This run uses the IHP SG13G2 PDK with a modified .lib file. The gates' delay, capacitance and power values were changed, so the results differ from those of the original IHP SG13G2. The other PDK files (.lef, .gds, wire RC) are unchanged.

## src/rtl/ifetch_bp.sv

```systemverilog
// Instruction-fetch stage: PC register, branch decode of the fetched word, 2-bit BHT
// prediction, and redirect/flush on JR or EX-reported mispredictions.
module ifetch_bp #(
  parameter int                 ADDR_W   = 16,
  parameter int                 BHT_BITS = 4,
  parameter logic [ADDR_W-1:0]  RESET_PC = '0,
  parameter logic [1:0]         INIT_CTR = 2'b01
) (
  input  logic              CLK,
  input  logic              RST,
  input  logic              stall_i,
  input  logic [15:0]       instr_i,
  input  logic              jr_i,
  input  logic [ADDR_W-1:0] jr_addr_i,
  input  logic              res_valid_i,
  input  logic [ADDR_W-1:0] res_pc_i,
  input  logic              res_taken_i,
  input  logic              res_pred_i,
  input  logic [ADDR_W-1:0] res_target_i,
  output logic [ADDR_W-1:0] pc_o,
  output logic [ADDR_W-1:0] pcplus1_o,
  output logic              pred_taken_o,
  output logic [ADDR_W-1:0] epc_o,
  output logic              flush_o
);

  typedef enum logic [1:0] {BUBBLE = 2'd0, RUN = 2'd1, PEND = 2'd2} state_t;

  localparam int                BHT_N = 1 << BHT_BITS;
  localparam logic [ADDR_W-1:0] ONE   = {{(ADDR_W-1){1'b0}}, 1'b1};

  state_t            state_q, state_d;
  logic [ADDR_W-1:0] pc_q, pc_d;
  logic [ADDR_W-1:0] pend_q, pend_d;
  logic [ADDR_W-1:0] lock_q, lock_d;
  logic [1:0]        bht_q [BHT_N];

  logic [4:0]          op;
  logic                is_b, is_bc, pred_taken;
  logic [ADDR_W-1:0]   imm_ext, target, pc_inc, fix_pc, redir_pc, next_pc;
  logic                mispred, redirect;
  logic [BHT_BITS-1:0] fetch_idx, res_idx;

  assign op        = instr_i[15:11];
  assign is_b      = (op == 5'b00010);
  assign is_bc     = (op == 5'b00100) || (op == 5'b00101);
  assign fetch_idx = pc_q[BHT_BITS-1:0];
  assign res_idx   = res_pc_i[BHT_BITS-1:0];

  always_comb begin
    imm_ext = {{(ADDR_W-8){instr_i[7]}}, instr_i[7:0]};
    if (is_b) imm_ext = {{(ADDR_W-11){instr_i[10]}}, instr_i[10:0]};
  end

  assign pc_inc     = pc_q + ONE;
  assign target     = pc_inc + imm_ext;
  assign pred_taken = (state_q != BUBBLE) && (is_b || (is_bc && bht_q[fetch_idx][1]));

  assign mispred  = res_valid_i && (res_taken_i != res_pred_i);
  assign fix_pc   = res_taken_i ? res_target_i : (res_pc_i + ONE);
  assign redirect = jr_i || mispred;
  assign redir_pc = jr_i ? jr_addr_i : fix_pc;

  // A pending redirect only outranks prediction; a fresh jr/mispred still beats it.
  always_comb begin
    next_pc = pc_inc;
    if (redirect)              next_pc = redir_pc;
    else if (state_q == PEND)  next_pc = pend_q;
    else if (pred_taken)       next_pc = target;
  end

  always_comb begin
    state_d = state_q;
    pc_d    = pc_q;
    pend_d  = pend_q;
    lock_d  = lock_q;
    case (state_q)
      BUBBLE: begin
        if (redirect) begin
          pend_d  = redir_pc;
          state_d = PEND;
        end else if (!stall_i) begin
          state_d = RUN;
        end
      end
      RUN: begin
        if (!stall_i) begin
          pc_d   = next_pc;
          lock_d = pc_q;
        end else if (redirect) begin
          pend_d  = redir_pc;
          state_d = PEND;
        end
      end
      PEND: begin
        if (!stall_i) begin
          pc_d    = next_pc;
          lock_d  = pc_q;
          state_d = RUN;
        end else if (redirect) begin
          pend_d = redir_pc;
        end
      end
      default: state_d = BUBBLE;
    endcase
  end

  always_ff @(posedge CLK or negedge RST) begin
    if (!RST) begin
      state_q <= BUBBLE;
      pc_q    <= RESET_PC;
      pend_q  <= '0;
      lock_q  <= '0;
    end else begin
      state_q <= state_d;
      pc_q    <= pc_d;
      pend_q  <= pend_d;
      lock_q  <= lock_d;
    end
  end

  // Counter training is independent of stall; a same-cycle lookup sees the old value.
  always_ff @(posedge CLK or negedge RST) begin
    if (!RST) begin
      for (int i = 0; i < BHT_N; i++) bht_q[i] <= INIT_CTR;
    end else if (res_valid_i) begin
      if (res_taken_i && bht_q[res_idx] != 2'b11)
        bht_q[res_idx] <= bht_q[res_idx] + 2'b01;
      else if (!res_taken_i && bht_q[res_idx] != 2'b00)
        bht_q[res_idx] <= bht_q[res_idx] - 2'b01;
    end
  end

  assign pc_o         = pc_q;
  assign pcplus1_o    = pc_inc;
  assign pred_taken_o = pred_taken;
  assign flush_o      = redirect;
  assign epc_o        = (res_valid_i || jr_i) ? lock_q : pc_q;

endmodule

```

## config.mk

```make
export PLATFORM = ihp-sg13g2
export DESIGN_NAME = ifetch_bp
export DESIGN_NICKNAME = d
export VERILOG_FILES = /design/src/rtl/ifetch_bp.sv
export SDC_FILE = /design/constraint.sdc
export NUM_CORES = 1
export LEC_CHECK = 0
export BUFFER_PORTS_ARGS = -buffer_cell sg13g2_buf_2
export CORE_ASPECT_RATIO = 1.1
export CORE_UTILIZATION = 55
export DETAILED_ROUTE_END_ITERATION = 12
export GPL_TIMING_DRIVEN = 0
export LIB_FILES = /design/modified/sg13g2_stdcell_typ_1p20V_25C.lib
export PLACE_DENSITY = 0.79
export SYNTH_ARGS = -nofsm -noshare
export SYNTH_HDL_FRONTEND = slang
export SYNTH_SLANG_ARGS = --single-unit
export TNS_END_PERCENT = 30
```

## constraint.sdc

```tcl
create_clock -name CLK -period 3.1 [get_ports CLK]
set_clock_uncertainty 0.05 [all_clocks]
set_input_delay 0.465 -clock CLK [delete_from_list [all_inputs] [get_ports CLK]]
set_output_delay 0.465 -clock CLK [all_outputs]
set_load 0.02 [all_outputs]
```

## ihp-sg13g2_excerpts/config.mk

```make
# Some lines of ihp-sg13g2/config.mk
# The design's config.mk overrides what is set with ?=.
export DONT_USE_CELLS += \
sg13g2_lgcp_1 \
sg13g2_sighold \
sg13g2_slgcp_1 \
sg13g2_dfrbp_2
export IO_PLACER_V ?= Metal2
export IO_PLACER_H ?= Metal3
export MIN_ROUTING_LAYER    ?= Metal2
export MAX_ROUTING_LAYER    ?= Metal5
```

## ihp-sg13g2_excerpts/tech.lef

```lef
# Some lines of ihp-sg13g2/lef/sg13g2_tech.lef
LAYER Metal1
  TYPE ROUTING ;
  DIRECTION HORIZONTAL ;
  PITCH 0.42 ;
  WIDTH 0.16 ;
END Metal1
LAYER Metal2
  TYPE ROUTING ;
  DIRECTION VERTICAL ;
  PITCH 0.48 ;
  WIDTH 0.20 ;
END Metal2
LAYER Metal3
  TYPE ROUTING ;
  DIRECTION HORIZONTAL ;
  PITCH 0.42 ;
  WIDTH 0.20 ;
END Metal3
LAYER Metal4
  TYPE ROUTING ;
  DIRECTION VERTICAL ;
  PITCH 0.48 ;
  WIDTH 0.20 ;
END Metal4
LAYER Metal5
  TYPE ROUTING ;
  DIRECTION HORIZONTAL ;
  PITCH 0.42 ;
  WIDTH 0.20 ;
END Metal5
# Some lines of ihp-sg13g2/lef/sg13g2_stdcell.lef
SITE CoreSite
  CLASS CORE ;
  SIZE 0.48 BY 3.78 ;
END CoreSite
```

## ihp-sg13g2_excerpts/setRC.tcl

```tcl
# Some lines of ihp-sg13g2/setRC.tcl
# Resistance in kohm and capacitance in pF, per um of wire. Final timing uses extracted values instead.
set_layer_rc -layer Metal2 -resistance 2.53519E-03 -capacitance 1.69121E-04
set_layer_rc -layer Metal3 -resistance 1.54329E-03 -capacitance 1.82832E-04
set_layer_rc -layer Metal4 -resistance 6.31424E-04 -capacitance 1.66454E-04
set_layer_rc -layer Metal5 -resistance 6.84051E-04 -capacitance 8.57431E-05
set_wire_rc -signal -resistance 2.07259E-03 -capacitance 1.73072E-04
set_wire_rc -clock -resistance 2.48603E-03 -capacitance 1.44812E-04
```

## ihp-sg13g2_excerpts/modified/cells.lib

```liberty
/* modified .lib: these are not the original PDK's values */
/* An excerpt, not the whole library; the values are the modified ones that the flow read. Cells:
   for some kinds of gate, the type with the most total area after synthesis of run 1. Some cells of
   the worst setup path after layout of run 1 are included. Delay tables are given for some arcs of
   that path, cut to the rows and columns near its slews and loads. Further tables are examples,
   with their first few index points only. Everything else is left out. */
/* /design/modified/sg13g2_stdcell_typ_1p20V_25C.lib (modified) */
library (sg13g2_stdcell_typ_1p20V_25C) {
  delay_model : table_lookup;
  capacitive_load_unit (1,pf);
  leakage_power_unit : "1pW";
  time_unit : "1ns";
  voltage_unit : "1V";
  nom_voltage : 1.2;
  power_lut_template (POWER_7x7ds1) {
    variable_1 : input_transition_time;
    variable_2 : total_output_net_capacitance;
  }
  lu_table_template (TIMING_DELAY_7x7ds1) {
    variable_1 : input_net_transition;
    variable_2 : total_output_net_capacitance;
  }
  power_lut_template (passive_POWER_7x1ds1) {
    variable_1 : input_transition_time;
  }
  cell (sg13g2_a21oi_1) {
    area : 9.072;
    cell_leakage_power : 65.2519;
    pin (Y) {
      direction : "output";
      function : "!((A1*A2)+B1)";
      timing () {
        related_pin : "A1";
        timing_sense : negative_unate;
        timing_type : combinational;
        cell_rise (TIMING_DELAY_7x7ds1) {
          index_1 ("0.0186, 0.0966, 0.174");
          index_2 ("0.001, 0.0234, 0.039");
          values ( \
            "0.0337753, 0.128666, 0.19349", \
            "0.0523064, 0.152037, 0.217166", \
            "0.0624504, 0.171685, 0.237643" \
          );
        }
      }
    }
    pin (A1) {
      direction : "input";
      capacitance : 0.00277281;
      rise_capacitance : 0.00274705;
      fall_capacitance : 0.00279857;
    }
    pin (A2) {
      direction : "input";
      capacitance : 0.00280553;
      rise_capacitance : 0.00284815;
      fall_capacitance : 0.00276291;
    }
    pin (B1) {
      direction : "input";
      capacitance : 0.00264803;
      rise_capacitance : 0.0027129;
      fall_capacitance : 0.00258317;
    }
  }
  cell (sg13g2_and2_1) {
    area : 9.072;
    cell_leakage_power : 115.592;
    pin (X) {
      direction : "output";
      function : "(A*B)";
    }
    pin (A) {
      direction : "input";
      capacitance : 0.00221203;
      rise_capacitance : 0.0022136;
      fall_capacitance : 0.00221044;
    }
    pin (B) {
      direction : "input";
      capacitance : 0.00220642;
      rise_capacitance : 0.00225286;
      fall_capacitance : 0.00215998;
    }
  }
  cell (sg13g2_and3_1) {
    area : 12.7008;
    pin (X) {
      direction : "output";
      function : "(A*B*C)";
      timing () {
        related_pin : "B";
        timing_sense : positive_unate;
        timing_type : combinational;
        cell_rise (TIMING_DELAY_7x7ds1) {
          index_1 ("0.174, 0.3294");
          index_2 ("0.001, 0.0234");
          values ( \
            "0.128147, 0.193544", \
            "0.156683, 0.224693" \
          );
        }
      }
    }
    pin (A) {
      direction : "input";
      capacitance : 0.00220608;
      rise_capacitance : 0.00219988;
      fall_capacitance : 0.00221226;
    }
    pin (B) {
      direction : "input";
      capacitance : 0.00218754;
      rise_capacitance : 0.00222418;
      fall_capacitance : 0.00215089;
    }
    pin (C) {
      direction : "input";
      capacitance : 0.00219456;
      rise_capacitance : 0.00224165;
      fall_capacitance : 0.00214746;
    }
  }
  cell (sg13g2_buf_4) {
    area : 14.5152;
    pin (X) {
      direction : "output";
      function : "A";
      timing () {
        related_pin : "A";
        timing_sense : positive_unate;
        timing_type : combinational;
        cell_fall (TIMING_DELAY_7x7ds1) {
          index_1 ("0.0966, 0.174");
          index_2 ("0.001, 0.0936");
          values ( \
            "0.126803, 0.20962", \
            "0.158147, 0.243613" \
          );
        }
      }
    }
    pin (A) {
      direction : "input";
      capacitance : 0.00355406;
      rise_capacitance : 0.00370483;
      fall_capacitance : 0.00340331;
    }
  }
  cell (sg13g2_buf_8) {
    area : 23.5872;
    cell_leakage_power : 270.149;
    pin (X) {
      direction : "output";
      function : "A";
    }
    pin (A) {
      direction : "input";
      capacitance : 0.00822315;
      rise_capacitance : 0.0083605;
      fall_capacitance : 0.00808581;
    }
  }
  cell (sg13g2_dfrbpq_1) {
    area : 48.9888;
    cell_leakage_power : 316.52;
    pin (Q) {
      direction : "output";
      function : "IQ";
      timing () {
        related_pin : "CLK";
        timing_sense : non_unate;
        timing_type : rising_edge;
        cell_rise (TIMING_DELAY_7x7ds1) {
          index_1 ("0.0186, 0.0966, 0.174");
          index_2 ("0.001, 0.0234");
          values ( \
            "0.121923, 0.172814", \
            "0.151229, 0.202568", \
            "0.171251, 0.222495" \
          );
        }
      }
    }
    pin (CLK) {
      direction : "input";
      capacitance : 0.00246502;
      rise_capacitance : 0.00264272;
      fall_capacitance : 0.00225769;
      internal_power () {
        rise_power (passive_POWER_7x1ds1) {
          index_1 ("0.0186, 0.0966, 0.174");
          values ( \
            "0.0108259, 0.0104473, 0.0104732" \
          );
        }
      }
    }
    pin (D) {
      direction : "input";
      capacitance : 0.00126346;
      rise_capacitance : 0.00125448;
      fall_capacitance : 0.00127245;
    }
    pin (RESET_B) {
      direction : "input";
      capacitance : 0.00452713;
      rise_capacitance : 0.00453597;
      fall_capacitance : 0.00451976;
    }
    ff (IQ,IQN) {
      clear : "RESET_B'";
      clocked_on : "CLK";
      next_state : "D";
    }
  }
  cell (sg13g2_inv_1) {
    area : 5.4432;
    cell_leakage_power : 54.1828;
    pin (Y) {
      direction : "output";
      function : "!(A)";
      timing () {
        related_pin : "A";
        timing_sense : negative_unate;
        timing_type : combinational;
        cell_rise (TIMING_DELAY_7x7ds1) {
          index_1 ("0.0186, 0.0966");
          index_2 ("0.001, 0.0234");
          values ( \
            "0.0207703, 0.0857459", \
            "0.0402317, 0.128653" \
          );
        }
      }
    }
    pin (A) {
      direction : "input";
      capacitance : 0.00344094;
      rise_capacitance : 0.00350304;
      fall_capacitance : 0.00337885;
    }
  }
  cell (sg13g2_mux2_1) {
    area : 18.144;
    cell_leakage_power : 179.827;
    pin (X) {
      direction : "output";
      function : "(!S*A0)+(S*A1)";
      timing () {
        related_pin : "A0";
        timing_sense : positive_unate;
        timing_type : combinational;
        cell_rise (TIMING_DELAY_7x7ds1) {
          index_1 ("0.0186, 0.0966, 0.174");
          index_2 ("0.001, 0.0234, 0.039");
          values ( \
            "0.0575442, 0.108982, 0.141314", \
            "0.0834113, 0.135091, 0.167494", \
            "0.101014, 0.153344, 0.185851" \
          );
        }
      }
      internal_power () {
        related_pin : "S";
        rise_power (POWER_7x7ds1) {
          index_1 ("0.0186, 0.0966");
          index_2 ("0.001, 0.0234");
          values ( \
            "0.00789679, 0.00822791", \
            "0.00781732, 0.00813166" \
          );
        }
      }
    }
    pin (A0) {
      direction : "input";
      capacitance : 0.00358691;
      rise_capacitance : 0.00364168;
      fall_capacitance : 0.00353212;
    }
    pin (A1) {
      direction : "input";
      capacitance : 0.00372115;
      rise_capacitance : 0.0037757;
      fall_capacitance : 0.00366659;
    }
    pin (S) {
      direction : "input";
      capacitance : 0.0065149;
      rise_capacitance : 0.0065746;
      fall_capacitance : 0.0064552;
    }
  }
  cell (sg13g2_nand2_1) {
    area : 7.2576;
    cell_leakage_power : 55.247;
    pin (Y) {
      direction : "output";
      function : "!(A*B)";
      internal_power () {
        related_pin : "B";
        rise_power (POWER_7x7ds1) {
          index_1 ("0.0186, 0.0966, 0.174");
          index_2 ("0.001, 0.0234, 0.039");
          values ( \
            "0.00241687, 0.00259967, 0.00256909", \
            "0.00222786, 0.00243101, 0.00243744", \
            "0.002372, 0.0023546, 0.00240058" \
          );
        }
      }
    }
    pin (A) {
      direction : "input";
      capacitance : 0.00259734;
      rise_capacitance : 0.00263488;
      fall_capacitance : 0.0025598;
    }
    pin (B) {
      direction : "input";
      capacitance : 0.00268031;
      rise_capacitance : 0.00278643;
      fall_capacitance : 0.00257418;
    }
  }
  cell (sg13g2_nand3_1) {
    area : 9.072;
    pin (Y) {
      direction : "output";
      function : "!(A*B*C)";
      timing () {
        related_pin : "C";
        timing_sense : negative_unate;
        timing_type : combinational;
        cell_fall (TIMING_DELAY_7x7ds1) {
          index_1 ("0.0186, 0.0966, 0.174");
          index_2 ("0.001, 0.0234");
          values ( \
            "0.0680098, 0.22909", \
            "0.0986426, 0.266278", \
            "0.118868, 0.297718" \
          );
        }
      }
    }
    pin (A) {
      direction : "input";
      capacitance : 0.00259179;
      rise_capacitance : 0.00262417;
      fall_capacitance : 0.00255942;
    }
    pin (B) {
      direction : "input";
      capacitance : 0.00270854;
      rise_capacitance : 0.00280342;
      fall_capacitance : 0.00261366;
    }
    pin (C) {
      direction : "input";
      capacitance : 0.00268125;
      rise_capacitance : 0.00279023;
      fall_capacitance : 0.00257228;
    }
  }
  cell (sg13g2_nor2_1) {
    area : 7.2576;
    cell_leakage_power : 43.1202;
    pin (Y) {
      direction : "output";
      function : "!(A+B)";
    }
    pin (A) {
      direction : "input";
      capacitance : 0.00374004;
      rise_capacitance : 0.00370498;
      fall_capacitance : 0.00377509;
    }
    pin (B) {
      direction : "input";
      capacitance : 0.00359044;
      rise_capacitance : 0.00368111;
      fall_capacitance : 0.00349977;
    }
  }
  cell (sg13g2_nor3_2) {
    area : 16.3296;
    pin (Y) {
      direction : "output";
      function : "!(A+B+C)";
      timing () {
        related_pin : "A";
        timing_sense : negative_unate;
        timing_type : combinational;
        cell_rise (TIMING_DELAY_7x7ds1) {
          index_1 ("0.174, 0.3294, 0.6408");
          index_2 ("0.001, 0.0468");
          values ( \
            "0.0955042, 0.281539", \
            "0.111824, 0.315639", \
            "0.129739, 0.37251" \
          );
        }
      }
    }
    pin (A) {
      direction : "input";
      capacitance : 0.00708442;
      rise_capacitance : 0.00700351;
      fall_capacitance : 0.00716533;
    }
    pin (B) {
      direction : "input";
      capacitance : 0.00707471;
      rise_capacitance : 0.00707268;
      fall_capacitance : 0.00707673;
    }
    pin (C) {
      direction : "input";
      capacitance : 0.00685338;
      rise_capacitance : 0.00706407;
      fall_capacitance : 0.00664266;
    }
  }
  cell (sg13g2_o21ai_1) {
    area : 9.072;
    cell_leakage_power : 50.656;
    pin (Y) {
      direction : "output";
      function : "!((A1+A2)*B1)";
      timing () {
        related_pin : "A1";
        timing_sense : negative_unate;
        timing_type : combinational;
        cell_rise (TIMING_DELAY_7x7ds1) {
          index_1 ("0.0186, 0.0966, 0.174");
          index_2 ("0.001, 0.0234");
          values ( \
            "0.0561469, 0.187847", \
            "0.0800926, 0.215067", \
            "0.0956626, 0.238363" \
          );
        }
      }
    }
    pin (A1) {
      direction : "input";
      capacitance : 0.00367499;
      rise_capacitance : 0.00377596;
      fall_capacitance : 0.00357402;
    }
    pin (A2) {
      direction : "input";
      capacitance : 0.00364125;
      rise_capacitance : 0.00384502;
      fall_capacitance : 0.00343749;
    }
    pin (B1) {
      direction : "input";
      capacitance : 0.0034985;
      rise_capacitance : 0.00359659;
      fall_capacitance : 0.00340041;
    }
  }
  cell (sg13g2_or2_1) {
    area : 9.072;
    cell_leakage_power : 52.8517;
    pin (X) {
      direction : "output";
      function : "(A+B)";
      timing () {
        related_pin : "A";
        timing_sense : positive_unate;
        timing_type : combinational;
        cell_rise (TIMING_DELAY_7x7ds1) {
          index_1 ("0.0186, 0.0966, 0.174");
          index_2 ("0.001, 0.0234");
          values ( \
            "0.0569304, 0.123564", \
            "0.0944657, 0.161628", \
            "0.118672, 0.186713" \
          );
        }
      }
    }
    pin (A) {
      direction : "input";
      capacitance : 0.00281437;
      rise_capacitance : 0.0028036;
      fall_capacitance : 0.00282514;
    }
    pin (B) {
      direction : "input";
      capacitance : 0.00261872;
      rise_capacitance : 0.00267781;
      fall_capacitance : 0.00255961;
    }
  }
  cell (sg13g2_xnor2_1) {
    area : 14.5152;
    cell_leakage_power : 99.3312;
    pin (Y) {
      direction : "output";
      function : "!(A^B)";
      timing () {
        related_pin : "B";
        timing_sense : non_unate;
        timing_type : combinational;
        cell_rise (TIMING_DELAY_7x7ds1) {
          index_1 ("0.0966, 0.174, 0.3294");
          index_2 ("0.001, 0.0234");
          values ( \
            "0.065632, 0.188114", \
            "0.0810728, 0.217932", \
            "0.101971, 0.270133" \
          );
        }
      }
    }
    pin (A) {
      direction : "input";
      capacitance : 0.0053407;
      rise_capacitance : 0.00537223;
      fall_capacitance : 0.00530917;
    }
    pin (B) {
      direction : "input";
      capacitance : 0.00483389;
      rise_capacitance : 0.00485413;
      fall_capacitance : 0.00481366;
    }
  }
}
```

The following results are with the modified .lib, not the original.
### After elaboration in Yosys (flattened, before gate mapping)

Cells that the tools add are included.

* bits in registers: 82
* input port bits: 71
* output and inout bits: 50
* logic and storage cells: 89

* add/sub/neg operators: 5
* order comparisons: 3
* equal/unequal tests: 10
* multiplexer cells: 27
* bitwise logic cells: 3
* reduce and logical (&&, ||, !) cells: 21

Operators by type and width (count)
* two-way mux 16 bit: 9
* bitwise mux 32 bit: 2
* two-way mux 32 bit: 2
* adder 16 x 1 -> 16 bit (second input constant): 2
* case mux 16 bit (2 select lines): 1
* two-way mux 2 bit: 9
* adder 16 bit: 1
* binary-select mux 2 bit (select 4 bit): 2
* == test 5 x 3 -> 1 bit (second input constant): 2
* >= comparator 5 bit (second input constant): 2
* NOT 4 -> 5 bit: 2
* demux 2 bit (select 4 bit): 1
* AND reduction 2 bit: 4
* nonzero test 2 bit: 4
* logical AND 1 bit: 6
* != test 2 bit (second input constant): 3
* case mux 2 bit (3 select lines): 1
* == test 5 x 2 -> 1 bit (second input constant): 1
* less-than comparator 5 x 1 -> 1 bit (second input constant): 1
* logical OR 1 bit: 4
* adder 2 x 1 -> 2 bit (second input constant): 1
* == test 2 x 1 -> 1 bit (second input constant): 1
* == test 2 bit (second input constant): 1
* zero test 2 bit: 1
* other kinds (6): 6

### Logic depth before layout (Yosys ltp)

Gate-level depths: netlist of run 1.

* word-level depth: 10
* gate-level depth with buffers: 14
* gate-level depth less buffers: 9

### Worst setup path before layout of run 1

OpenSTA, ideal clock, no wires.

* path kind: input to register
* start: in instr_i[0]
* end: reg pc_q[13] (netlist: pc_o[13])
* setup time: 0.093 ns
* data arrival time: 1.909 ns
* data required time: 2.957 ns
* setup slack: 1.048 ns
* stages: 13
* buffers on the path: 4
* cell sequence: buf_4 > o21ai_1 > a221oi_1 > a21oi_1 > or4_1 > buf_4 > a21o_1 > buf_4 > a221oi_1 > buf_8 > nand4_1 > mux2_1 > nor2b_1

* longest elaborated chain between the ends: 5

RTL lines
* start, declared: line 12 `input logic [15:0] instr_i,`
* two-way mux 16 bit: line 52 `if (is_b) imm_ext = {{(ADDR_W-11){instr_i[10]}}, instr_i[10:0]};`
* adder 16 bit: line 56 `assign target = pc_inc + imm_ext;`
* two-way mux 16 bit: line 69 `else if (pred_taken) next_pc = target;`
* two-way mux 16 bit: line 68 `else if (state_q == PEND) next_pc = pend_q;`
* two-way mux 16 bit: line 67 `if (redirect) next_pc = redir_pc;`
* end signal, assigned: line 116 `pc_q <= pc_d;`
* end, declared: line 33 `logic [ADDR_W-1:0] pc_q, pc_d;`

No other way between the ends.
A chain may end at the register's enable or synchronous reset.

### Final worst setup path of run 1

* start: reg pc_q[1] (netlist: pc_o[1])
* end: out pcplus1_o[15]

* longest elaborated chain between the ends: 1

RTL lines
* adder 16 x 1 -> 16 bit: line 55 `assign pc_inc = pc_q + ONE;`
* end, declared: line 21 `output logic [ADDR_W-1:0] pcplus1_o,`

No other way between the ends.

### Cells and area after synthesis of run 1, for the excerpt's cell types

Instances and area
* dfrbpq_1: count 82, area of all instances 4017.1 sq um
* mux2_1: count 74, area of all instances 1342.7 sq um
* nand2_1: count 80, area of all instances 580.6 sq um
* o21ai_1: count 59, area of all instances 535.2 sq um
* nor2_1: count 58, area of all instances 420.9 sq um
* a21oi_1: count 46, area of all instances 417.3 sq um
* xnor2_1: count 28, area of all instances 406.4 sq um
* nand3_1: count 30, area of all instances 272.2 sq um
* buf_8: count 11, area of all instances 259.5 sq um
* buf_4: count 13, area of all instances 188.7 sq um
* inv_1: count 32, area of all instances 174.2 sq um
* and2_1: count 13, area of all instances 117.9 sq um
* and3_1: count 7, area of all instances 88.9 sq um
* or2_1: count 5, area of all instances 45.4 sq um
* nor3_2: count 1, area of all instances 16.3 sq um
* other types (21): count 210, area of all instances 2777.6 sq um
* all cells: count 749, area of all instances 11660.9 sq um

### Cell delays on the worst setup path of the routed design of run 1

Loads are pin plus wire capacitance. Wire resistance can move a delay away from a plain table lookup.

* path kind: register to output
* launch clock arrival: 0.3780 ns

Arcs
* dfrbpq_1: pins CLK->Q, edges rise->rise, wire delay to the input 0.0000 ns, input slew 0.0381 ns, fanout 2, load 0.0131 pF, arc delay 0.1567 ns
* buf_8: pins A->X, edges rise->rise, wire delay to the input 0.0001 ns, input slew 0.0482 ns, fanout 2, load 0.0084 pF, arc delay 0.0928 ns
* buf_2: pins A->X, edges rise->rise, wire delay to the input 0.0000 ns, input slew 0.0245 ns, fanout 8, load 0.0462 pF, arc delay 0.1622 ns
* nand4_1: pins A->Y, edges rise->fall, wire delay to the input 0.0003 ns, input slew 0.1293 ns, fanout 1, load 0.0053 pF, arc delay 0.1520 ns
* buf_4: pins A->X, edges fall->fall, wire delay to the input 0.0001 ns, input slew 0.1276 ns, fanout 2, load 0.0150 pF, arc delay 0.1520 ns
* buf_1: pins A->X, edges fall->fall, wire delay to the input 0.0001 ns, input slew 0.0380 ns, fanout 8, load 0.0509 pF, arc delay 0.2252 ns
* nor3_2: pins A->Y, edges fall->rise, wire delay to the input 0.0010 ns, input slew 0.2054 ns, fanout 5, load 0.0288 pF, arc delay 0.2134 ns
* and3_1: pins B->X, edges rise->rise, wire delay to the input 0.0008 ns, input slew 0.1898 ns, fanout 1, load 0.0111 pF, arc delay 0.1606 ns
* buf_8: pins A->X, edges rise->rise, wire delay to the input 0.0001 ns, input slew 0.0543 ns, fanout 7, load 0.0414 pF, arc delay 0.1127 ns
* nand3_1: pins C->Y, edges rise->fall, wire delay to the input 0.0013 ns, input slew 0.0433 ns, fanout 2, load 0.0110 pF, arc delay 0.1502 ns
* xnor2_1: pins B->Y, edges fall->rise, wire delay to the input 0.0001 ns, input slew 0.1693 ns, fanout 4, load 0.0208 pF, arc delay 0.2002 ns
* buf_2: pins A->X, edges rise->rise, wire delay to the input 0.0001 ns, input slew 0.1829 ns, fanout 1, load 0.0221 pF, arc delay 0.1946 ns

* data arrival time: 2.3551 ns
* data required time: 2.5850 ns
* setup slack: 0.2299 ns

The following results are with the modified .lib, not the original.
==> impl_results.md, run 1 <==
* Outcome: finished with violations
* Failing checks: fanout limit
* WL final at around 27,000 um
* Core area at between 20,000 and 25,000 sq um
* Final std cells w/o fill at ~940
* Period minus WS final at 2.87 ns
* Gate Count Post-Synth at 749
* # diodes at 0
* VDD IR max at roughly 0.0053 V
* PortBufs at 110
* CP arrival at 2.36 ns
* H-Tree Depth at 4
* Core Rows at 40
* 1st-iter DRT viols at 380
* Clock Sinks at 82
* Final ANT Viol Nets at 0
* Synthesized area at ~12,000 sq um
* CTS Buf Count at 17
* Max transition margin at 0.824
* GP Congestion at 0.564
* CP endpoint kind: primary output
* Dpl cells at slightly above 900
* Max-Cap Viols at 0
* P_leak at between 200 and 300 nW
* Vias in the first global route at 6,129
* Crit-path max FO at 8
* Initial Util at 0.558
* Die width at around 170 um
* Hold Vio Cnt, Final at 0
* Part of the cycle the worst path needs at 0.926
* Pre-antenna DRT Iters at 5
* PD cells at about 440 nW/um^2
* Largest family of logic cells by synthesized area: simple AND/OR/NAND/NOR gates
* CTS root buffer: buf_8
* Taps Inserted at 0
* RSZ-0062 raised after global routing: false
* Final HPWL DP at around 22,000 um
* Via/cell ratio at 6.58
* Fill count at 1,019
* Simple-gate portion of the synthesized area at 0.210
* Fmax at 0.348 GHz
* GRT Util Overall at 0.112
* First-pass GRT wire length at 41,900 um
* Antenna violations before repair at 0
* Drt wl/cell at around 29 um
* Element type at the critical path start: flip-flop
* Die ar. at around 33,000 sq um
* Largest net degree at the start of global routing at 17
* Die span in y at between 150 and 200 um
* #FFs+latches synth at between 80 and 90
* Clk slew on worst S/H paths at 0.04 ns
* Via count at 6,189
* Hold Crit Class: flip-flop to flip-flop
* Setup_tns at 0 ns
* Most used DFF post-synth: dfrbpq_1
* Mux cell area share after synthesis at 0.167
* IO Pins at 121
* CTS Buffer Depth at 2
* Worst setup path class: flip-flop to primary output
* Synth cell types at 36
* Slew of the pin with the lowest slew margin at 0.441 ns
* Compound-cell area share of the yosys netlist at 0.130
* Post-Place Cell Area at roughly 13,000 sq um
* Max-fanout violation count at 1
* Layout overhead on the synthesized area at 19.3%
* Share of cells above drive strength 1 at 0.205
* GRT overflow at 0
* CTS tree: built
* Post-Synthesis Net Count at 820
* Clock Latency Late Sink at 0.38 ns
* Setup violations, final at 0
* Mapped Avg Cell Area at 15.6 sq um
* XOR/XNOR Fraction of Synth Area at 0.0548
* Most frequent cells in the layout: 140 x buf_2, 84 x buf_1, 82 x dfrbpq_1
* Final Slew Violations at 0
* Post-synthesis sequential area ratio at 0.344
* Critical path required time at 2.58 ns
* Most common cell after layout, fill and taps aside: buf_2
* Hold_buf cts at 0
* Synth Warn # at 1
* Layout Nets at around 1,000
* DRC Markers at 0
* Cell area after layout at 13,900 sq um
==> routing by layer <==
| metal | wire [um] | vias to the layer above | GRT usage |
|---|---|---|---|
| Metal5 | 54 | - | 0 |
| Metal4 | 1410 | 9 | 0.00110 |
| Metal3 | 12100 | 223 | 0.175 |
| Metal2 | 13400 | 2879 | 0.283 |
| Metal1 | - | 3078 | - |
==> power breakdown <==
part	total (W)	internal (W)	switching, W
clock network	0.00134	0.000985	0.000355
registers	0.00228	0.00207	0.000212
logic	0.00245	0.00115	0.00130
==> synthesized netlist by cell type (all sizes together) (13+ instances only) <==
library cell | count | share of area
nand2b | 14 | 0.011
inv | 32 | 0.015
and2 | 13 | 0.010
xor2 | 16 | 0.020
nand3 | 30 | 0.023
o21ai | 59 | 0.046
nor3 | 21 | 0.017
a21o | 13 | 0.014
mux2 | 74 | 0.12
mux4 | 16 | 0.052
a221oi | 19 | 0.024
nor2 | 61 | 0.039
a21oi | 49 | 0.040
xnor2 | 28 | 0.035
dfrbpq | 82 | 0.34
buf | 75 | 0.079
nand2 | 81 | 0.051
==> through the flow <==
step / worst slack (ns) / hold WS, ns / power [W] / utilization
2_1_floorplan: 1.05 / 0.166 / 0.00395 / -
3_3_place_gp: 0.599 / 0.178 / 0.00461 / 0.606
3_5_place_dp: 0.352 / 0.180 / 0.00473 / 0.623
4_1_cts: 0.108 / 0.188 / 0.00609 / 0.665
5_1_grt: 0.0604 / 0.185 / 0.00638 / 0.665
6_report: 0.230 / 0.189 / 0.00607 / 0.665
==> critical path, cell delays in order, from the launching register on <==
cell and delay, ns:
dfrbpq_1 0.16, buf_8 0.09, buf_2 0.16, nand4_1 0.15
buf_4 0.15, buf_1 0.23, nor3_2 0.21, and3_1 0.16
buf_8 0.11, nand3_1 0.15, xnor2_1 0.20, buf_2 0.19
==> final cells by class <==
type,instances,area (sq um),share of cell area
multi-input cells,560,6550,0.471
flip-flops and latches,82,4020,0.289
repair buffers,161,1370,0.0985
plain buffers,75,922,0.0663
clock buffers,31,876,0.0630
inverters,32,174,0.0125
==> registers in the layout, indices dropped and copies added (netlist names) <==
signal	flops
bht_q	32
lock_q	16
pc_o	16
pend_q	16
state_q	2
==> kinds of logic after synthesis <==
family,count (synthesis)
AND/OR/NAND/NOR,279
flip-flops,82
XOR/XNOR,44
buffers and inverters,107
AO/OA/AOI/OAI,147
multiplexers,90
==> final timing paths <==
check                          start            end  slack [ns]  depth (start not counted)
max in group asynchronous        RST      lock_q[5]        1.74                          4
max reg2reg                  pc_o[1]       pc_o[13]        0.47                         16
min                        lock_q[4]      lock_q[4]        0.19                          2
min reg2reg                lock_q[4]      lock_q[4]        0.19                          2
min in group asynchronous        RST        pc_o[4]        0.48                          2
max                          pc_o[1]  pcplus1_o[15]        0.23                         11
==> repair_timing <==
item | in CTS | in global routing
endpoints found under the setup margin | 0 | 1
setup buffers | 0 | 0
resized for setup | 0 | 1
No activity file was read; power rests on OpenSTA's default activity.
==> run 2, diff against run 1 <==
--- a/config.mk
+++ b/config.mk
@@ -7,11 +7,11 @@
 export LEC_CHECK = 0
 export BUFFER_PORTS_ARGS = -buffer_cell sg13g2_buf_2
 export CORE_ASPECT_RATIO = 1.1
-export CORE_UTILIZATION = 55
+export CORE_UTILIZATION = 50
 export DETAILED_ROUTE_END_ITERATION = 12
 export GPL_TIMING_DRIVEN = 0
 export LIB_FILES = /design/modified/sg13g2_stdcell_typ_1p20V_25C.lib
-export PLACE_DENSITY = 0.79
+export PLACE_DENSITY = 0.75
 export SYNTH_ARGS = -nofsm -noshare
 export SYNTH_HDL_FRONTEND = slang
 export SYNTH_SLANG_ARGS = --single-unit
==> constraint.sdc (replaced) <==
create_clock -name CLK -period 2.5 [get_ports CLK]
set_clock_uncertainty 0.05 [all_clocks]
set_input_delay 0.375 -clock CLK [delete_from_list [all_inputs] [get_ports CLK]]
set_output_delay 0.375 -clock CLK [all_outputs]
set_load 0.02 [all_outputs]
The following results are with the modified .lib, not the original.
==> run 2 against run 1 <==
Net effect: the flow still finishes with violations (fanout limit); global-route usage decreased by 0.81 points; worst hold slack worse by 0.049 ns; cell count grew 0.85%; utilization shrank 5.6 points; critical endpoint unchanged; largest cell class unchanged.
==> impl_results.md, run 2 (synthesis gave the netlist of run 1 again) <==
* Outcome: finished with violations
* Failing checks: fanout limit
* Part of the cycle the worst path needs at 0.956
* Critical path required time at 2.08 ns
* Initial Util at 0.507
* H-Tree Depth at 4
* Slowest CP cell: buf_2
* Dpl ws at -0.234 ns
* Pre-antenna DRT Iters at 5
* CP arrival at 1.97 ns
* Max reg flops at 32
* Core Rows at 42
* GP Congestion at about 0.56
* Global-route Metal4 utilization at 0.000127
* Most common cell after layout, fill and taps aside: buf_2
* Die span in y at 195 um
* Comb power frac at 0.407
* Die ar. at 35,200 sq um
* PortBufs at 110
* Max transition margin at 0.833
* CTS Buffer Depth at 2
* GRT overflow at 0
* Clock power share at 0.219
* Layout Nets at 1,008
* Final HPWL DP at 21,900 um
* Period minus WS final at 2.39 ns
* CTS root buffer: buf_8
* Grt Metal2 use at 0.262
* Drt wl/cell at 29.0 um
* WL final at roughly 27,000 um
* Antenna violations before repair at 0
* CTS tree: built
* IO Pins at 121
* 1st-iter DRT viols at 531
* Crit-path max FO at 8
* Max-Cap Viols at 0
* Largest net degree at the start of global routing at 17
* Final ANT Viol Nets at 0
* Worst setup path class: flip-flop to primary output
* First-pass GRT wire length at 42,100 um
* PD cells at 540 nW/um^2
* Most common cell on crit path: buf_8
* P_leak at 330 nW
* Part of the power in registers at 0.373
* Via/cell ratio at 6.42
* # diodes at 0
* Switching power total at 0.00233 W
* Hold Crit Class: input port to flip-flop
* Taps Inserted at 0
* Core area at 23,000 sq um
* Post-Route Utilization at 0.609
* Clock Sinks at 82
* Most Crowded Layer GR: Metal2
* Layout overhead on the synthesized area at 20.2%
* Cell Int Power at ~0.0052 W
* Clk slew on worst S/H paths at around 0.04 ns
* Max-fanout violation count at 1
* Share of cells above drive strength 1 at 0.212
* Final Slew Violations at 0
* Switching Share at 0.308
* Setup ws final at between 0.1 and 0.15 ns
* Crit path largest cell delay at ~0.17 ns
* GRT Util Overall at 0.104
* Critical path cell sequence: buf_8 > buf_8 > nand4_1 > buf_4 > buf_8 > nor3_2 > and3_1 > buf_8 > nand3_1 > xnor2_1 > buf_2
* GR Metal3 Demand/Resource at 0.164
* DRC Markers at 0
* CP endpoint kind: primary output
* Slew of the pin with the lowest slew margin at 0.418 ns
* Via count at 6,089
* RSZ-0062 raised after global routing: true
* Hold_buf cts at 0
* Most frequent cells in the layout: 144 x buf_2, 85 x buf_1, 82 x dfrbpq_1
* Fmax at 0.418 GHz
* Hold Vio Cnt, Final at 0
* Die width at 181 um
* Setup_tns at 0 ns
* Clock Latency Late Sink at 0.38 ns
* Top reg by flops: bht_q
* VDD IR max at between 0.008 and 0.009 V
* CTS Buf Count at 17
* Setup violations, final at 0
* Vias in the first global route at 6,151
* Element type at the critical path start: flip-flop
[run 2: cell count changes in the layout (fill, tap and decap cells not counted)]
cell and change:
buf_2 +4, buf_8 +2, buf_1 +1, buf_4 +1, nand2_1 -1, nand2_2 +1
[run 2: per-layer routing]
metal	wire length (um)	vias to the layer above
Metal5	25	-
Metal4	1450	5
Metal3	12300	222
Metal2	13800	2767
Metal1	-	3095
[run 2: path summary, 6_finish.rpt]
path | startpoint | endpoint | slack (ns) | cells after the start
max | pc_o[1] | pcplus1_o[15] | 0.11 | 11
min | stall_i | state_q[0] | 0.14 | 2
max reg2reg | pc_o[1] | pc_o[13] | 0.18 | 16
min reg2reg | pend_q[4] | pend_q[4] | 0.19 | 1
max in group asynchronous | RST | pend_q[7] | 1.13 | 5
min in group asynchronous | RST | pend_q[13] | 0.57 | 3
[run 2: power groups by stage]
| stage | Sequential [W] | Combinational (W) | Clock, W |
|---|---|---|---|
| finish | 0.00283 | 0.00309 | 0.00166 |
| global route | 0.00288 | 0.00335 | 0.00173 |
| CTS | 0.00284 | 0.00307 | 0.00168 |
| detailed placement | 0.00286 | 0.00302 | 0 |
| global placement | 0.00285 | 0.00290 | 0 |
| floorplan | 0.00283 | 0.00207 | 0 |
[run 2: worst max-delay path: cells and delay by family, from the launching register on]
family,cells,cell delay (ns)
XOR/XNOR,1,0.15
buffers and inverters,6,0.74
flip-flops,1,0.16
AND/OR/NAND/NOR,4,0.53
[run 2: final cells by class]
type / instances / area (sq um)
buffer: 75 / 924
clock buffer: 31 / 876
fill: 1250 / 9000
inverter: 32 / 174
multi-input combinational: 560 / 6550
sequential: 82 / 4020
timing repair buffer: 169 / 1470
[run 2: timing repair]
item / 4_1_cts / 5_1_grt
setup buffers: 5 / 2
pin swaps: 2 / 4
endpoints found under the setup margin: 23 / 20
gates resized for setup: 9 / 5
[run 2: stage by stage]
stage          instances  hold slack, ns  cell area, sq um  total power (W)
2_1_floorplan        749           0.166             11700          0.00490
3_3_place_gp         859           0.178             12700          0.00574
3_5_place_dp         911           0.182             13000          0.00588
4_1_cts              947           0.117             14000          0.00758
5_1_grt              949           0.124             14000          0.00796
6_report             949           0.140             14000          0.00758
==> run 3, diff against run 2 <==
--- a/config.mk
+++ b/config.mk
@@ -5,13 +5,13 @@
 export SDC_FILE = /design/constraint.sdc
 export NUM_CORES = 1
 export LEC_CHECK = 0
-export BUFFER_PORTS_ARGS = -buffer_cell sg13g2_buf_2
+export BUFFER_PORTS_ARGS = -buffer_cell sg13g2_buf_1
 export CORE_ASPECT_RATIO = 1.1
 export CORE_UTILIZATION = 50
 export DETAILED_ROUTE_END_ITERATION = 12
 export GPL_TIMING_DRIVEN = 0
 export LIB_FILES = /design/modified/sg13g2_stdcell_typ_1p20V_25C.lib
-export PLACE_DENSITY = 0.75
+export PLACE_DENSITY_LB_ADDON = 0.05
 export SYNTH_ARGS = -nofsm -noshare
 export SYNTH_HDL_FRONTEND = slang
 export SYNTH_SLANG_ARGS = --single-unit
The following results are with the modified .lib, not the original.
==> run 3 against run 2 <==
Net effect: the run still ends with fanout limit unresolved; design area is 1.1% lower; flip-flop and latch count unchanged; worst hold slack better by 0.047 ns; sequential power barely moved; wire length rose by 2.4%; worst setup slack better by 0.024 ns; non-clock buffer count decreased by 1; first-iteration DRC count decreased by 29%; via count increased by 0.90%; utilization fell by 0.69 points; fmax increased by 1.0%; critical path type unchanged; largest cell class unchanged.
==> impl_results.md, run 3 (synthesis gave the netlist of run 1 again) <==
* GRT Util Overall at 0.107
* 1st-iter DRT viols at 375
* Dpl cells at between 900 and 1,000
* Core area at about 23,000 sq um
* Taps Inserted at 0
* # diodes at 0
* Hold Crit Class: input port to flip-flop
* Fmax at 0.423 GHz
* Outcome: finished with violations
* CP arrival at 1.94 ns
* Max transition margin at 0.839
* Setup violations, final at 0
* CTS Buf Count at 17
* PD cells at around 540 nW/um^2
* RSZ-0062 raised after global routing: false
* Slew of the pin with the lowest slew margin at 0.405 ns
* Period minus WS final at 2.37 ns
* DRC Markers at 0
* Share of cells above drive strength 1 at 0.0992
* First-pass GRT wire length at 43,200 um
* Worst setup path class: flip-flop to primary output
* VDD IR max at 0.00977 V
* Die span in y at slightly below 200 um
* P_leak at between 300 and 400 nW
* GRT overflow at 0
* Top reg by flops: bht_q
* PortBufs at 110
* Failing checks: fanout limit
* Layout Nets at 1,007
* Initial Util at 0.507
* Core Rows at 42
* Dpl ws at -0.222 ns
* Die ar. at 35,200 sq um
* Final Slew Violations at 0
* Clock Latency Late Sink at 0.39 ns
* CTS tree: built
* Layout overhead on the synthesized area at 18.8%
* Final std cells w/o fill at 948
* Via/cell ratio at 6.48
* Vias in the first global route at 6,156
* CTS root buffer: buf_8
* IO Pins at 121
* Final ANT Viol Nets at 0
* Most frequent cells in the layout: 191 x buf_1, 81 x dfrbpq_1, 80 x nand2_1
* Largest net degree at the start of global routing at 17
* CTS Buffer Depth at 2
* Crit-path max FO at 8
* Clk slew on worst S/H paths at 0.04 ns
* Max-Cap Viols at 0
* Most common cell after layout, fill and taps aside: buf_1
* Setup ws final at 0.133 ns
* Drt wl/cell at ~30 um
* Part of the cycle the worst path needs at 0.947
* Via count at 6,144
* Antenna violations before repair at 0
* Pre-antenna DRT Iters at 4
* Max-fanout violation count at 1
* Post-Route Utilization at 0.602
* Hold Vio Cnt, Final at 0
* H-Tree Depth at 4
* CP endpoint kind: primary output
* Max reg flops at 32
* Clock Sinks at 82
* Final HPWL DP at roughly 23,000 um
* WL final at ~28,000 um
* Design Power at 0.00753 W
* GP Congestion at 0.572
* Critical path required time at around 2.1 ns
* Element type at the critical path start: flip-flop
* Die width at about 180 um
run 3: cell count changes in the layout (fill, tap and decap cells not counted):
cell / previous run / this run
buf_1: 85 / 191
buf_16: 18 / 20
buf_2: 144 / 37
buf_8: 14 / 12
dfrbpq_1: 82 / 81
dfrbpq_2: 0 / 1
nand2_1: 79 / 80
nand2_2: 2 / 1
run 3: worst paths after layout:
kind / from / end / slack (ns) / cells past startpoint
min in group asynchronous: RST / pend_q[15] / 0.37 / 2
hold / removal: stall_i / state_q[0] / 0.19 / 2
setup / recovery: pc_o[0] / pred_taken_o / 0.13 / 10
max in group asynchronous: RST / bht_q[25] / 1.25 / 4
setup reg to reg: pc_o[1] / pc_o[13] / 0.21 / 16
hold reg to reg: lock_q[7] / lock_q[7] / 0.19 / 2
run 3: per-layer routing:
layer,GRT usage,wire length [um],up-vias
Metal5,0,0,-
Metal4,0.00443,1350,0
Metal3,0.161,12000,207
Metal2,0.279,14800,2837
Metal1,-,-,3100
run 3: worst max-delay path: stages, from the launching register on:
cell      delay [ns]
dfrbpq_1        0.16
buf_8           0.10
buf_2           0.14
buf_4           0.22
mux4_1          0.14
mux4_1          0.13
nand2_1         0.08
a22oi_1         0.06
buf_1           0.18
buf_2           0.18
buf_1           0.17
run 3: final cells by class:
type                            instances  area (sq um)
Timing Repair Buffer                  168          1320
Multi-Input combinational cell        560          6550
Buffer                                 75           924
Fill cell                            1243          9160
Sequential cell                        82          4020
Inverter                               32           174
Clock buffer                           31           876
run 3: metrics by stage:
stage          instance area (sq um)  hold slack [ns]  setup TNS [ns]
6_report                       13900            0.187               0
5_1_grt                        13900            0.173               0
4_1_cts                        13800            0.164         -0.0313
3_5_place_dp                   12800            0.182           -1.17
3_3_place_gp                   12500            0.177          -29.77
2_1_floorplan                  11700            0.166               0
run 3: what timing repair did:
item                                    4_1_cts  5_1_grt
endpoints found under the setup margin       24       13
hold endpoints to repair                      0        0
hold buffers                                  0        0
setup buffers                                 5        2
pin swaps                                     2        3
resized for setup                            10        8
run 3: report_power, final:
group	switching, W	internal [W]
combinational	0.00165	0.00138
clock	0.000443	0.00122
sequential	0.000262	0.00257
total	0.00236	0.00517
